`config.mk`:
```
export PLATFORM = asap7
export DESIGN_NAME = bit_serializer
export DESIGN_NICKNAME = d
export VERILOG_FILES = /design/src/rtl/bit_serializer.sv
export SDC_FILE = /design/constraint.sdc
export NUM_CORES = 1
export LEC_CHECK = 0
export ABC_AREA = 1
export BUFFER_PORTS_ARGS = -buffer_cell BUFx2_ASAP7_75t_R
export CAP_MARGIN = 20
export CELL_PAD_IN_SITES_DETAIL_PLACEMENT = 1
export CELL_PAD_IN_SITES_GLOBAL_PLACEMENT = 1
export CORE_MARGIN = 1.2
export CORE_UTILIZATION = 45
export CORNER = TC
export CTS_BUF_LIST = BUFx4_ASAP7_75t_R BUFx8_ASAP7_75t_R BUFx16f_ASAP7_75t_R
export DETAILED_ROUTE_END_ITERATION = 8
export PLACE_DENSITY_LB_ADDON = 0.1
export SLEW_MARGIN = 30
export SYNTH_ARGS = -nofsm -noshare
export SYNTH_HDL_FRONTEND = slang
export SYNTH_SLANG_ARGS = --single-unit
```
`constraint.sdc`:
```
# times in ps, capacitances in fF
create_clock -name clk -period 310 [get_ports clk]
set_input_delay 31 -clock clk [delete_from_list [all_inputs] [get_ports clk]]
set_output_delay 31 -clock clk [all_outputs]
set_load 1 [all_outputs]
```
`src/rtl/bit_serializer.sv`:
```
// bit_serializer: LSB-first parallel-to-serial transmitter with a one-word holding buffer.
// Defining BIT_SERIALIZER_PARITY_EN appends an even-parity bit to every word.
module bit_serializer #(
    parameter int   WIDTH    = 8,
    parameter logic IDLE_BIT = 1'b0
) (
    input  logic             clk,
    input  logic             rst,
    input  logic [WIDTH-1:0] in_data,
    input  logic             in_valid,
    output logic             in_ready,
    output logic             data,
    output logic             data_valid,
    output logic             last,
    output logic             busy
);
    localparam int            CW       = $clog2(WIDTH + 1);
    localparam logic [CW-1:0] LAST_CNT = CW'(WIDTH - 1);
    localparam logic [1:0]    S_IDLE   = 2'd0;
    localparam logic [1:0]    S_SHIFT  = 2'd1;
`ifdef BIT_SERIALIZER_PARITY_EN
    localparam logic [1:0]    S_PARITY = 2'd2;
`else
    localparam logic [CW-1:0] PRE_LAST = CW'(WIDTH - 2);
`endif

    logic [1:0]       r_state;
    logic [WIDTH-1:0] r_hold;
    logic             r_hold_full;
    logic [WIDTH-1:0] r_shift;
    logic [CW-1:0]    r_cnt;
    logic             r_data;
    logic             r_data_valid;
    logic             r_last;
`ifdef BIT_SERIALIZER_PARITY_EN
    logic             r_par;
`endif
    logic             w_take;
    logic             w_word_end;
    logic             w_done;
    logic             w_load;
    logic [WIDTH-1:0] w_word;

    assign in_ready   = ~r_hold_full & ~rst;
    assign w_take     = in_valid & in_ready;
    // the payload MSB is on the output this cycle
    assign w_word_end = (r_state == S_SHIFT) & (r_cnt == LAST_CNT);
`ifdef BIT_SERIALIZER_PARITY_EN
    assign w_done     = r_state == S_PARITY;
`else
    assign w_done     = w_word_end;
`endif
    // a word finishing can reload straight from the input when the buffer is empty, so no gap appears
    assign w_load     = ((r_state == S_IDLE) & r_hold_full) | (w_done & (r_hold_full | w_take));
    assign w_word     = r_hold_full ? r_hold : in_data;

    assign data       = r_data;
    assign data_valid = r_data_valid;
    assign last       = r_last;
    assign busy       = (r_state != S_IDLE) | r_hold_full;

    // Holding buffer payload: captured on every handshake
    always_ff @(posedge clk) begin
        if (w_take) r_hold <= in_data;
    end

    // Holding buffer occupancy: fills on handshake, empties when its word moves to the shift register
    always_ff @(posedge clk) begin
        if (rst) r_hold_full <= 1'b0;
        else     r_hold_full <= w_take ? ~w_load : (r_hold_full & ~w_load);
    end

    // Transmit FSM: bit0 is driven on the load edge itself, then one bit per edge
    always_ff @(posedge clk) begin
        if (rst) begin
            r_state      <= S_IDLE;
            r_shift      <= '0;
            r_cnt        <= '0;
            r_data       <= IDLE_BIT;
            r_data_valid <= 1'b0;
            r_last       <= 1'b0;
        end else if (w_load) begin
            r_state      <= S_SHIFT;
            r_shift      <= w_word >> 1;
            r_cnt        <= '0;
            r_data       <= w_word[0];
            r_data_valid <= 1'b1;
            r_last       <= 1'b0;
`ifdef BIT_SERIALIZER_PARITY_EN
            r_par        <= ^w_word;
`endif
        end else if (w_done) begin
            r_state      <= S_IDLE;
            r_data       <= IDLE_BIT;
            r_data_valid <= 1'b0;
            r_last       <= 1'b0;
`ifdef BIT_SERIALIZER_PARITY_EN
        end else if (w_word_end) begin
            r_state      <= S_PARITY;
            r_data       <= r_par;
            r_last       <= 1'b1;
`endif
        end else if (r_state == S_SHIFT) begin
            r_shift      <= r_shift >> 1;
            r_cnt        <= r_cnt + 1'b1;
            r_data       <= r_shift[0];
`ifdef BIT_SERIALIZER_PARITY_EN
            r_last       <= 1'b0;
`else
            r_last       <= r_cnt == PRE_LAST;
`endif
        end
    end
endmodule

```
==> results.md, run 1 <==
- Post-CTS Hold Fix Bufs: 8
- Pwr dens: 9990 mW/mm²
- Clk pin slew, worst setup/hold paths: approximately 24 ps
- Worst slack at placement: 58.6 ps
- Sink Count: 23
- Hold Path Class: input port to flip-flop
- Io pins: 16
- Final worst slack: 58.7 ps
- Die area: 73.8 µm²
- Vias per cell: 5.58
- Die W: between 8 and 9 µm
- WP buf/inv: 1
- Final WL: just under 300 µm
- Layout cell share with drive strength beyond 1: 26.3%
- M3 WL: 153 µm
- Drt wl/cell: 1.42 µm
- Synthesized instance count: approximately 140
- Fin crit share: 81.1%
- Worst-path cell chain: INVx2 > NOR2x2 > AOI21x1 > NOR3x1 > NAND2x1 > AOI21x1
- Top cell type's share of synthesized area: 38.9%
- Setup Crit Path Kind: flip-flop to flip-flop
- Final hold violations: 0
- Final min period: 251 ps
- H-tree depth: 1
- Placer congestion estimate: 0.480
- RSZ-0062 raised after global routing: false
- Root buf cell: BUFx4
- Post-synth cell types: 23
- Top cell by count, worst path: AOI21x1
- Worst Path Arrival: 299 ps
- Static leakage: roughly 16 nW
- Warnings from Yosys: 1
- M2 WL: 111 µm
- CTS buffer count: 3
- Clock Path Buffers: 2
- Mapped cell area: ~17 µm²
- Iter 0 DRT Violations: 26
- # nets final: 172
- Max Fanout on Critical Path: 8
- Die Height: 8.59 µm
- Post-synth ARST share: 0%
- Drt pass-1 iters: 2
- Max Cap Viol: 0
- Endpoints failing setup: 0
- Syn nets: about 150
- Largest net degree at the start of global routing: 19
- CP required: 357 ps
- Yosys reg bits: 23
- Worst-Skew Late Latency: roughly 53 ps
- Number of fillers in the final layout: 282
- Clock skew: 2.90 ps
- IO buf count: 15
- Total global-route track usage: 5.33%
- Non-Filler Instances: 204
- DP HPWL: 233 µm
- Antenna Nets Post-Route: 0
- Dominant cell type by area after synthesis: DFFHQNx1
- Outcome: completed
- Grt ovf: 0
- Ant. Diodes: 0
- Most frequent cell after synthesis: NOR2x1
- Measured slew at the worst slew-check pin: 98.1 ps
- Multi-input gate area: 9.13 µm²
- Row Count: 22
- Startpoint types: flip-flop
- Global-route wire length before repair: 520 µm
- Vias in the first global route: 1217
- Top FF cell, synth: DFFHQNx1
- Reg-to-Reg Start: r_cnt[3]
- Effective utilization at floorplan: a little under half
- Syn-to-layout area delta: 17.0%
- Hold_sp: rst
- Critical path startpoint: r_cnt[3]
- Vias: roughly 1100
- Cells after DPL: 192
- Crit path max-delay cell type: DFFHQNx1
- Peak supply drop: ~3000 µV
- Register area share after synthesis: around 40%
- Setup Fix Bufs, Post-CTS: 0
- Relative slew slack: approximately 69%
- FF/Latch Area: 6.71 µm²
- Crit path max-delay family: simple AND/OR/NAND/NOR gates
- CTS tree: done
- Core footprint: 36.2 µm²
- Syn_area_per_cell: ~0.13 µm²
- Final Slew Violations: 0
- Synth area leaders: DFFHQNx1 (39%), NOR2x1 (13%), AOI21x1 (12%)
- Resized Gates After CTS: 0
- Highest Clock Rate: 3980 MHz
- WL M4: roughly 15 µm
- Remaining DRCs: 0
- Crit end category: flip-flop
- Max incr delay on CP: 64 ps
- Setup TNS: 0 ps
- Synth cell count leaders: NOR2x1 (26), DFFHQNx1 (23), AO21x1 (20), AOI21x1 (18), INVx1 (14)
- Fin Hold WS: 10.1 ps
sequential cells by signal, summed over array words and instances, names as in the netlist:
name,flops
data,1
data_valid,1
last,1
r_cnt,4
r_hold,8
r_hold_full,1
r_shift,7
kinds of logic after synthesis:
| family | share of synthesized area, % |
|---|---|
| buf+inv | 8.20 |
| compound gates | 26.8 |
| xor+xnor | 0.930 |
| flops | 38.9 |
| simple gates | 25.2 |
path summary, 6_finish.rpt:
check                           slack, ps    endpoint  depth (start not counted)
worst max-delay path                   59  r_shift[5]                          6
worst max register to register         59  r_shift[5]                          6
worst min register to register         62    r_cnt[3]                          1
worst min-delay path                   10  r_shift[0]                          2
routing by layer:
layer	part of all wire [%]	track usage, %
M7	0	0
M6	0	0
M5	3.4	2.16
M4	5.2	1.63
M3	53	11.7
M2	38	10.2
layout by cell type (no fill, tap or decap):
| cell | netlist | final |
|---|---|---|
| AND2x2 | 2 | 2 |
| AND3x1 | 4 | 4 |
| AO21x1 | 20 | 20 |
| AO21x2 | 1 | 1 |
| AO32x1 | 1 | 1 |
| AOI211x1 | 1 | 1 |
| AOI21x1 | 18 | 18 |
| AOI22x1 | 1 | 1 |
| BUFx2 | 2 | 23 |
| BUFx3 | 2 | 2 |
| BUFx4 | 0 | 4 |
| DFFHQNx1 | 23 | 23 |
| INVx1 | 14 | 14 |
| INVx2 | 2 | 2 |
| INVx3 | 1 | 1 |
| NAND2x1 | 6 | 6 |
| NAND2x2 | 1 | 1 |
| NOR2x1 | 26 | 26 |
| NOR2x2 | 2 | 2 |
| NOR3x1 | 2 | 2 |
| OAI21x1 | 2 | 2 |
| OR2x2 | 3 | 3 |
| XOR2x2 | 1 | 1 |
report_power, final:
group / internal, W / total [W] / switching, W
sequential: 0.000100 / 0.000108 / 0.00000756
clock: 0.0000233 / 0.0000491 / 0.0000258
combinational: 0.0000197 / 0.0000449 / 0.0000252
area by class of cell:
cell class | instances | share of cell area (%)
Sequential cell | 23 | 33.2
Clock buffer | 4 | 2.02
Multi-Input combinational cell | 91 | 45.2
Timing Repair Buffer | 25 | 9.18
Inverter | 17 | 3.97
Tap cell | 44 | 6.36
worst register-to-register path, stage by stage (launching register included):
cell	delay, ps
DFFHQNx1	64
INVx2	19
NOR2x2	16
AOI21x1	41
NOR3x1	63
NAND2x1	30
AOI21x1	14
stage by stage:
step                      area (µm²)  util, %  power, W
final                           20.2     55.7  0.000202
after CTS                       20.2     55.7  0.000204
after detailed placement        19.2     52.9  0.000155
after global placement          19.2     52.9  0.000154
after floorplan                 17.2        -  0.000148
after global routing            20.2     55.7  0.000210
(Power assumes the default switching activity.)
==> run 2, diff against run 1 <==
--- a/config.mk
+++ b/config.mk
@@ -11,7 +11,7 @@
 export CELL_PAD_IN_SITES_DETAIL_PLACEMENT = 1
 export CELL_PAD_IN_SITES_GLOBAL_PLACEMENT = 1
 export CORE_MARGIN = 1.2
-export CORE_UTILIZATION = 45
+export CORE_UTILIZATION = 41
 export CORNER = TC
 export CTS_BUF_LIST = BUFx4_ASAP7_75t_R BUFx8_ASAP7_75t_R BUFx16f_ASAP7_75t_R
 export DETAILED_ROUTE_END_ITERATION = 8
==> constraint.sdc (replaced) <==
# times in ps, capacitances in fF
create_clock -name clk -period 220 [get_ports clk]
set_input_delay 22 -clock clk [delete_from_list [all_inputs] [get_ports clk]]
set_output_delay 22 -clock clk [all_outputs]
set_load 1 [all_outputs]
==> results.md, run 2 (synthesis results as in run 1) <==
- CTS buffer count: 3
- Clock skew: between 2 and 3 ps
- CP required: between 200 and 300 ps
- Most frequent cells in the layout: NOR2x1 (26), DFFHQNx1 (23), BUFx2 (22)
- Io pins: 16
- Measured slew at the worst slew-check pin: 56.8 ps
- Hold Path Class: input port to flip-flop
- Worst r2r dst: r_shift[5]
- Vias: 1203
- CTS tree: done
- Largest regs: r_hold x8, r_shift x7, r_cnt x4
- Iter 0 DRT Violations: 19
- Setup Crit Path Kind: flip-flop to flip-flop
- Vias in the first global route: 1313
- Sequential Power Share: between 50% and 60%
- Total global-route track usage: between 5 and 6%
- Crit end category: flip-flop
- Endpoints failing setup: 1
- Final Slew Violations: 0
- Cells after DPL: 208
- Peak supply drop: a little over 4000 µV
- Syn-to-layout area delta: 28.1%
- Drt wl/cell: approximately 1.4 µm
- Vias per cell: 5.39
- Top cell by count, worst path: AOI21x1
- Worst Path Arrival: 263 ps
- H-tree depth: 1
- Clock power frac: 23.5%
- Combinational share of power: 26.3%
- Max FFs per register: 8
- Final min period: between 200 and 250 ps
- Max Cap Viol: 0
- # nets final: between 150 and 200
- Worst reg2reg path depth: 8
- RSZ-0062 raised after global routing: true
- Effective utilization at floorplan: between 40% and 50%
- Drt pass-1 iters: 2
- Grt ovf: 0
- Largest register by flop count: r_hold
- Startpoint types: flip-flop
- Worst hold path depth: 3
- Relative slew slack: between 80% and 90%
- Pwr Total: 0.000300 W
- Worst-Skew Late Latency: ~53 ps
- Worst-path cell chain: INVx2 > NOR2x2 > AOI21x1 > BUFx6f > AOI21x1 > BUFx3 > AOI22x1 > AOI21x1
- Sw Pwr: 0.0000868 W
- Die area: 79.0 µm²
- Die Height: between 8 and 9 µm
- Worst hold path endpoint: r_hold[2]
- Global-route wire length before repair: 549 µm
- Row Count: 23
- Max incr delay on CP: between 60 and 70 ps
- Crit path max-delay cell type: DFFHQNx1
- Ant. Diodes: 0
- Final worst slack: -0.481 ps
- Final hold violations: 0
- R2R Setup Slk: -0.5 ps
- Reg-to-Reg Start: r_cnt[3]
- Sw frac: 28.9%
- Fin crit share: 100%
- Clock Path Buffers: 2
- Most common cell after layout, fill and taps aside: NOR2x1
- Hold_sp: in_data[2]
- Placer congestion estimate: between 0.4 and 0.5
- Critical path startpoint: r_cnt[3]
- Int Pwr: 0.000213 W
- Final WL: around 320 µm
- DP HPWL: 252 µm
- Root buf cell: BUFx4
- Clk pin slew, worst setup/hold paths: 26 ps
- Failing checks: setup timing
- Remaining DRCs: 0
- Non-Filler Instances: 223
- Largest net degree at the start of global routing: 19
- Core footprint: 39.9 µm²
- Highest Clock Rate: 4540 MHz
- Antenna Nets Post-Route: 0
- Layout cell share with drive strength beyond 1: about 34%
- Pwr dens: 13600 mW/mm²
- Max Fanout on Critical Path: 4
- Outcome: complete, but fails checks
- Die W: just under 9 µm
- IO buf count: 15
- Sink Count: 23
- Static leakage: 20.0 nW
[run 2: cell count changes in the layout (fill, tap and decap cells not counted), sizes merged]
cell / before / now
BUF: 29 / 46
[run 2: critical path, delay by kind of cell, from the launching register on]
kind                   cells  cell delay, ps
buffers and inverters      3              69
AOI/OAI and AO/OA          4              64
DFF                        1              62
and+or+nand+nor            1              15
[run 2: power groups by stage]
stage | sequential, W | combinational, W | clock, W
after CTS | 0.000151 | 0.0000760 | 0.0000716
after global routing | 0.000151 | 0.0000836 | 0.0000757
after detailed placement | 0.000156 | 0.0000713 | 0
final | 0.000150 | 0.0000790 | 0.0000703
after floorplan | 0.000155 | 0.0000539 | 0
after global placement | 0.000156 | 0.0000702 | 0
[run 2: timing repair]
action,4_1_cts,5_1_grt
setup buffers,2,1
hold endpoints to repair,8,0
pin swaps,3,5
resized for setup,1,7
hold buffers,8,0
endpoints found under the setup margin,10,17
[run 2: how the worst max path moves through the flow]
stage                      end  slack, ps
floorplan           r_shift[1]        -12
global placement      r_cnt[3]         -2
detailed placement    r_cnt[3]        -11
CTS                   r_cnt[3]         -5
global route        r_shift[5]        -11
finish              r_shift[5]       -0.5
[run 2: through the flow]
step	utilization, %	TNS (ps)	hold WS, ps	instance area (µm²)	worst slack [ps]
6_report	55.4	-0.481	5.21	22.1	-0.481
5_1_grt	55.4	-65.4	4.16	22.1	-11.5
4_1_cts	54.6	-26.3	4.47	21.8	-5.32
3_5_place_dp	51.6	-60.3	48.5	20.6	-10.5
3_3_place_gp	51.6	-6.13	48.2	20.6	-2.12
2_1_floorplan	-	-94.9	30.2	17.2	-12.1
[run 2: final cells by class]
cell class	count	area (µm²)
flip-flops and latches	23	6.71
clock buffers	4	0.408
well taps	46	1.34
inverters	17	0.831
multi-input cells	91	9.13
fillers	309	17.8
repair buffers	42	3.67
[run 2: routing by layer]
| metal | part of all wire, % | wire (µm) | track usage (%) |
|---|---|---|---|
| M2 | 39 | 125 | 10.3 |
| M3 | 52 | 164 | 11.8 |
| M4 | 3.5 | 11 | 1.58 |
| M5 | 5.0 | 16 | 2.35 |
| M6 | 0 | 0 | 0 |
| M7 | 0 | 0 | 0 |
==> run 3, diff against run 2 <==
--- a/config.mk
+++ b/config.mk
@@ -16,6 +16,7 @@
 export CTS_BUF_LIST = BUFx4_ASAP7_75t_R BUFx8_ASAP7_75t_R BUFx16f_ASAP7_75t_R
 export DETAILED_ROUTE_END_ITERATION = 8
 export PLACE_DENSITY_LB_ADDON = 0.1
+export REMOVE_ABC_BUFFERS = 1
 export SLEW_MARGIN = 30
 export SYNTH_ARGS = -nofsm -noshare
 export SYNTH_HDL_FRONTEND = slang
==> results.md, run 3 (synthesis results as in run 1) <==
- Row Count: 23
- Crit path max-delay family: buffers and inverters
- Worst-path cell chain: INVx2 > NOR2x2 > AOI21x1 > BUFx6f > AOI21x1 > BUFx3 > AOI22x1 > AOI21x1
- Clk pin slew, worst setup/hold paths: 24 ps
- Die area: 79.0 µm²
- Peak supply drop: 3460 µV
- Setup TNS: -11.3 ps
- Final worst slack: -3.87 ps
- Root buf cell: BUFx4
- Final WL: 301 µm
- Final min period: 224 ps
- Setup Crit Path Kind: flip-flop to flip-flop
- Layout cell share with drive strength beyond 1: 36.1%
- Startpoint types: flip-flop
- Grt ovf: 0
- # nets final: 192
- Vias per cell: about 5.2
- Core footprint: 39.9 µm²
- Largest regs: r_hold x8, r_shift x7, r_cnt x4
- Effective utilization at floorplan: 43.2%
- Sink Count: 23
- Vias in the first global route: 1238
- Drt wl/cell: approximately 1.3 µm
- Global-route wire length before repair: 510 µm
- Outcome: complete, but fails checks
- Int Pwr: 0.000214 W
- WL M4: 16 µm
- Static leakage: ~21 nW
- CTS buffer count: 3
- Worst hold path depth: 3
- Fin crit share: 102%
- Hold Path Class: input port to flip-flop
- Clock power frac: between 20% and 30%
- H-tree depth: 1
- Crit path max-delay cell type: DFFHQNx1
- Highest Clock Rate: 4470 MHz
- Max incr delay on CP: 62 ps
- Clock Path Buffers: 2
- Combinational share of power: 26.1%
- Max Fanout on Critical Path: 5
- Relative slew slack: between 80% and 90%
- Most common cell after layout, fill and taps aside: NOR2x1
- Io pins: 16
- Measured slew at the worst slew-check pin: 58.4 ps
- Final Slew Violations: 0
- Vias: 1168
- M2 WL: 136 µm
- Fin Hold WS: 0.530 ps
- Endpoints failing setup: 6
- Antenna Nets Post-Route: 0
- Max FFs per register: 8
- Number of fillers in the final layout: roughly 300
- Die W: 8.89 µm
- Largest register by flop count: r_hold
- Worst reg2reg path depth: 8
- Cells after DPL: 210
- M3 WL: 140 µm
- Sw Pwr: 0.0000855 W
- Non-Filler Instances: 226
- Final hold violations: 0
- WP buf/inv: 3
- Total global-route track usage: 4.97%
- Sequential Power Share: about 50%
- Top cell by count, worst path: AOI21x1
- Pwr dens: 13400 mW/mm²
- Worst-Skew Late Latency: 53 ps
- Largest net degree at the start of global routing: 17
- Failing checks: setup timing
- DP HPWL: 242 µm
- Remaining DRCs: 0
- Syn-to-layout area delta: 29.5%
- Placer congestion estimate: between 0.4 and 0.5
- Clock skew: 2.33 ps
- RSZ-0062 raised after global routing: true
- Die Height: around 9 µm
- Drt pass-1 iters: 2
- Most frequent cells in the layout: NOR2x1 (26), DFFHQNx1 (22), BUFx2 (22)
- CP required: 263 ps
- Worst Path Arrival: 266 ps
- Ant. Diodes: 0
- Max Cap Viol: 0
- Worst path depth: 8
- Crit end category: flip-flop
- IO buf count: 15
- Iter 0 DRT Violations: 4
- Sw frac: 28.6%
- CTS tree: done
[run 3: cell types whose count changed in the layout (fill, tap and decap cells not counted), sizes merged]
| cell | change |
|---|---|
| BUF | +3 |
[run 3: per-stage QoR]
step / total power, W / setup WS (ps) / utilization, % / instance area [µm²]
after floorplan: 0.000204 / -71.4 / - / 16.6
after global placement: 0.000226 / -2.59 / 52.0 / 20.8
after detailed placement: 0.000228 / -9.63 / 52.0 / 20.8
after CTS: 0.000298 / -5.95 / 55.0 / 21.9
after global routing: 0.000310 / -12.3 / 56.0 / 22.3
final: 0.000299 / -3.87 / 56.0 / 22.3
[run 3: worst paths after layout]
path	from	end	slack (ps)
worst max register to register	r_cnt[3]	r_shift[5]	-4
worst min register to register	data	data	68
worst max-delay path	r_cnt[3]	r_shift[5]	-4
worst min-delay path	rst	data	0.5
[run 3: what timing repair did]
item / CTS / global route
hold endpoints to repair: 8 / 0
hold buffers: 8 / 0
setup buffers: 2 / 2
pin swaps: 1 / 5
gates resized for setup: 1 / 5
endpoints found under the setup margin: 10 / 15
[run 3: layout make-up]
cell class	count	area (µm²)	area share (%)
multi-input combinational	91	9.13	40.9
inverter	17	0.831	3.72
tap	46	1.34	6.01
sequential	23	6.72	30.1
timing repair buffer	45	3.91	17.5
clock buffer	4	0.408	1.83
[run 3: worst min-delay path: stages]
cell     delay, ps
BUFx2           20
AO21x1          18
AOI21x1          8
[run 3: power by group through the flow]
stage                     sequential [W]  combinational (W)  clock (W)
after floorplan                 0.000158          0.0000457          0
after global placement          0.000156          0.0000699          0
after detailed placement        0.000157          0.0000710          0
after CTS                       0.000152          0.0000750  0.0000713
after global routing            0.000152          0.0000828  0.0000746
final                           0.000152          0.0000781  0.0000694
[run 3: per-layer routing]
layer  share of wire [%]  vias to the layer above  track usage (%)
M4                   5.3                        9             1.68
M1                     -                      527                -
M3                    47                       23             9.79
M6                     0                        0                0
M7                     0                        -                0
M5                   2.7                        0             1.53
M2                    45                      609             11.1
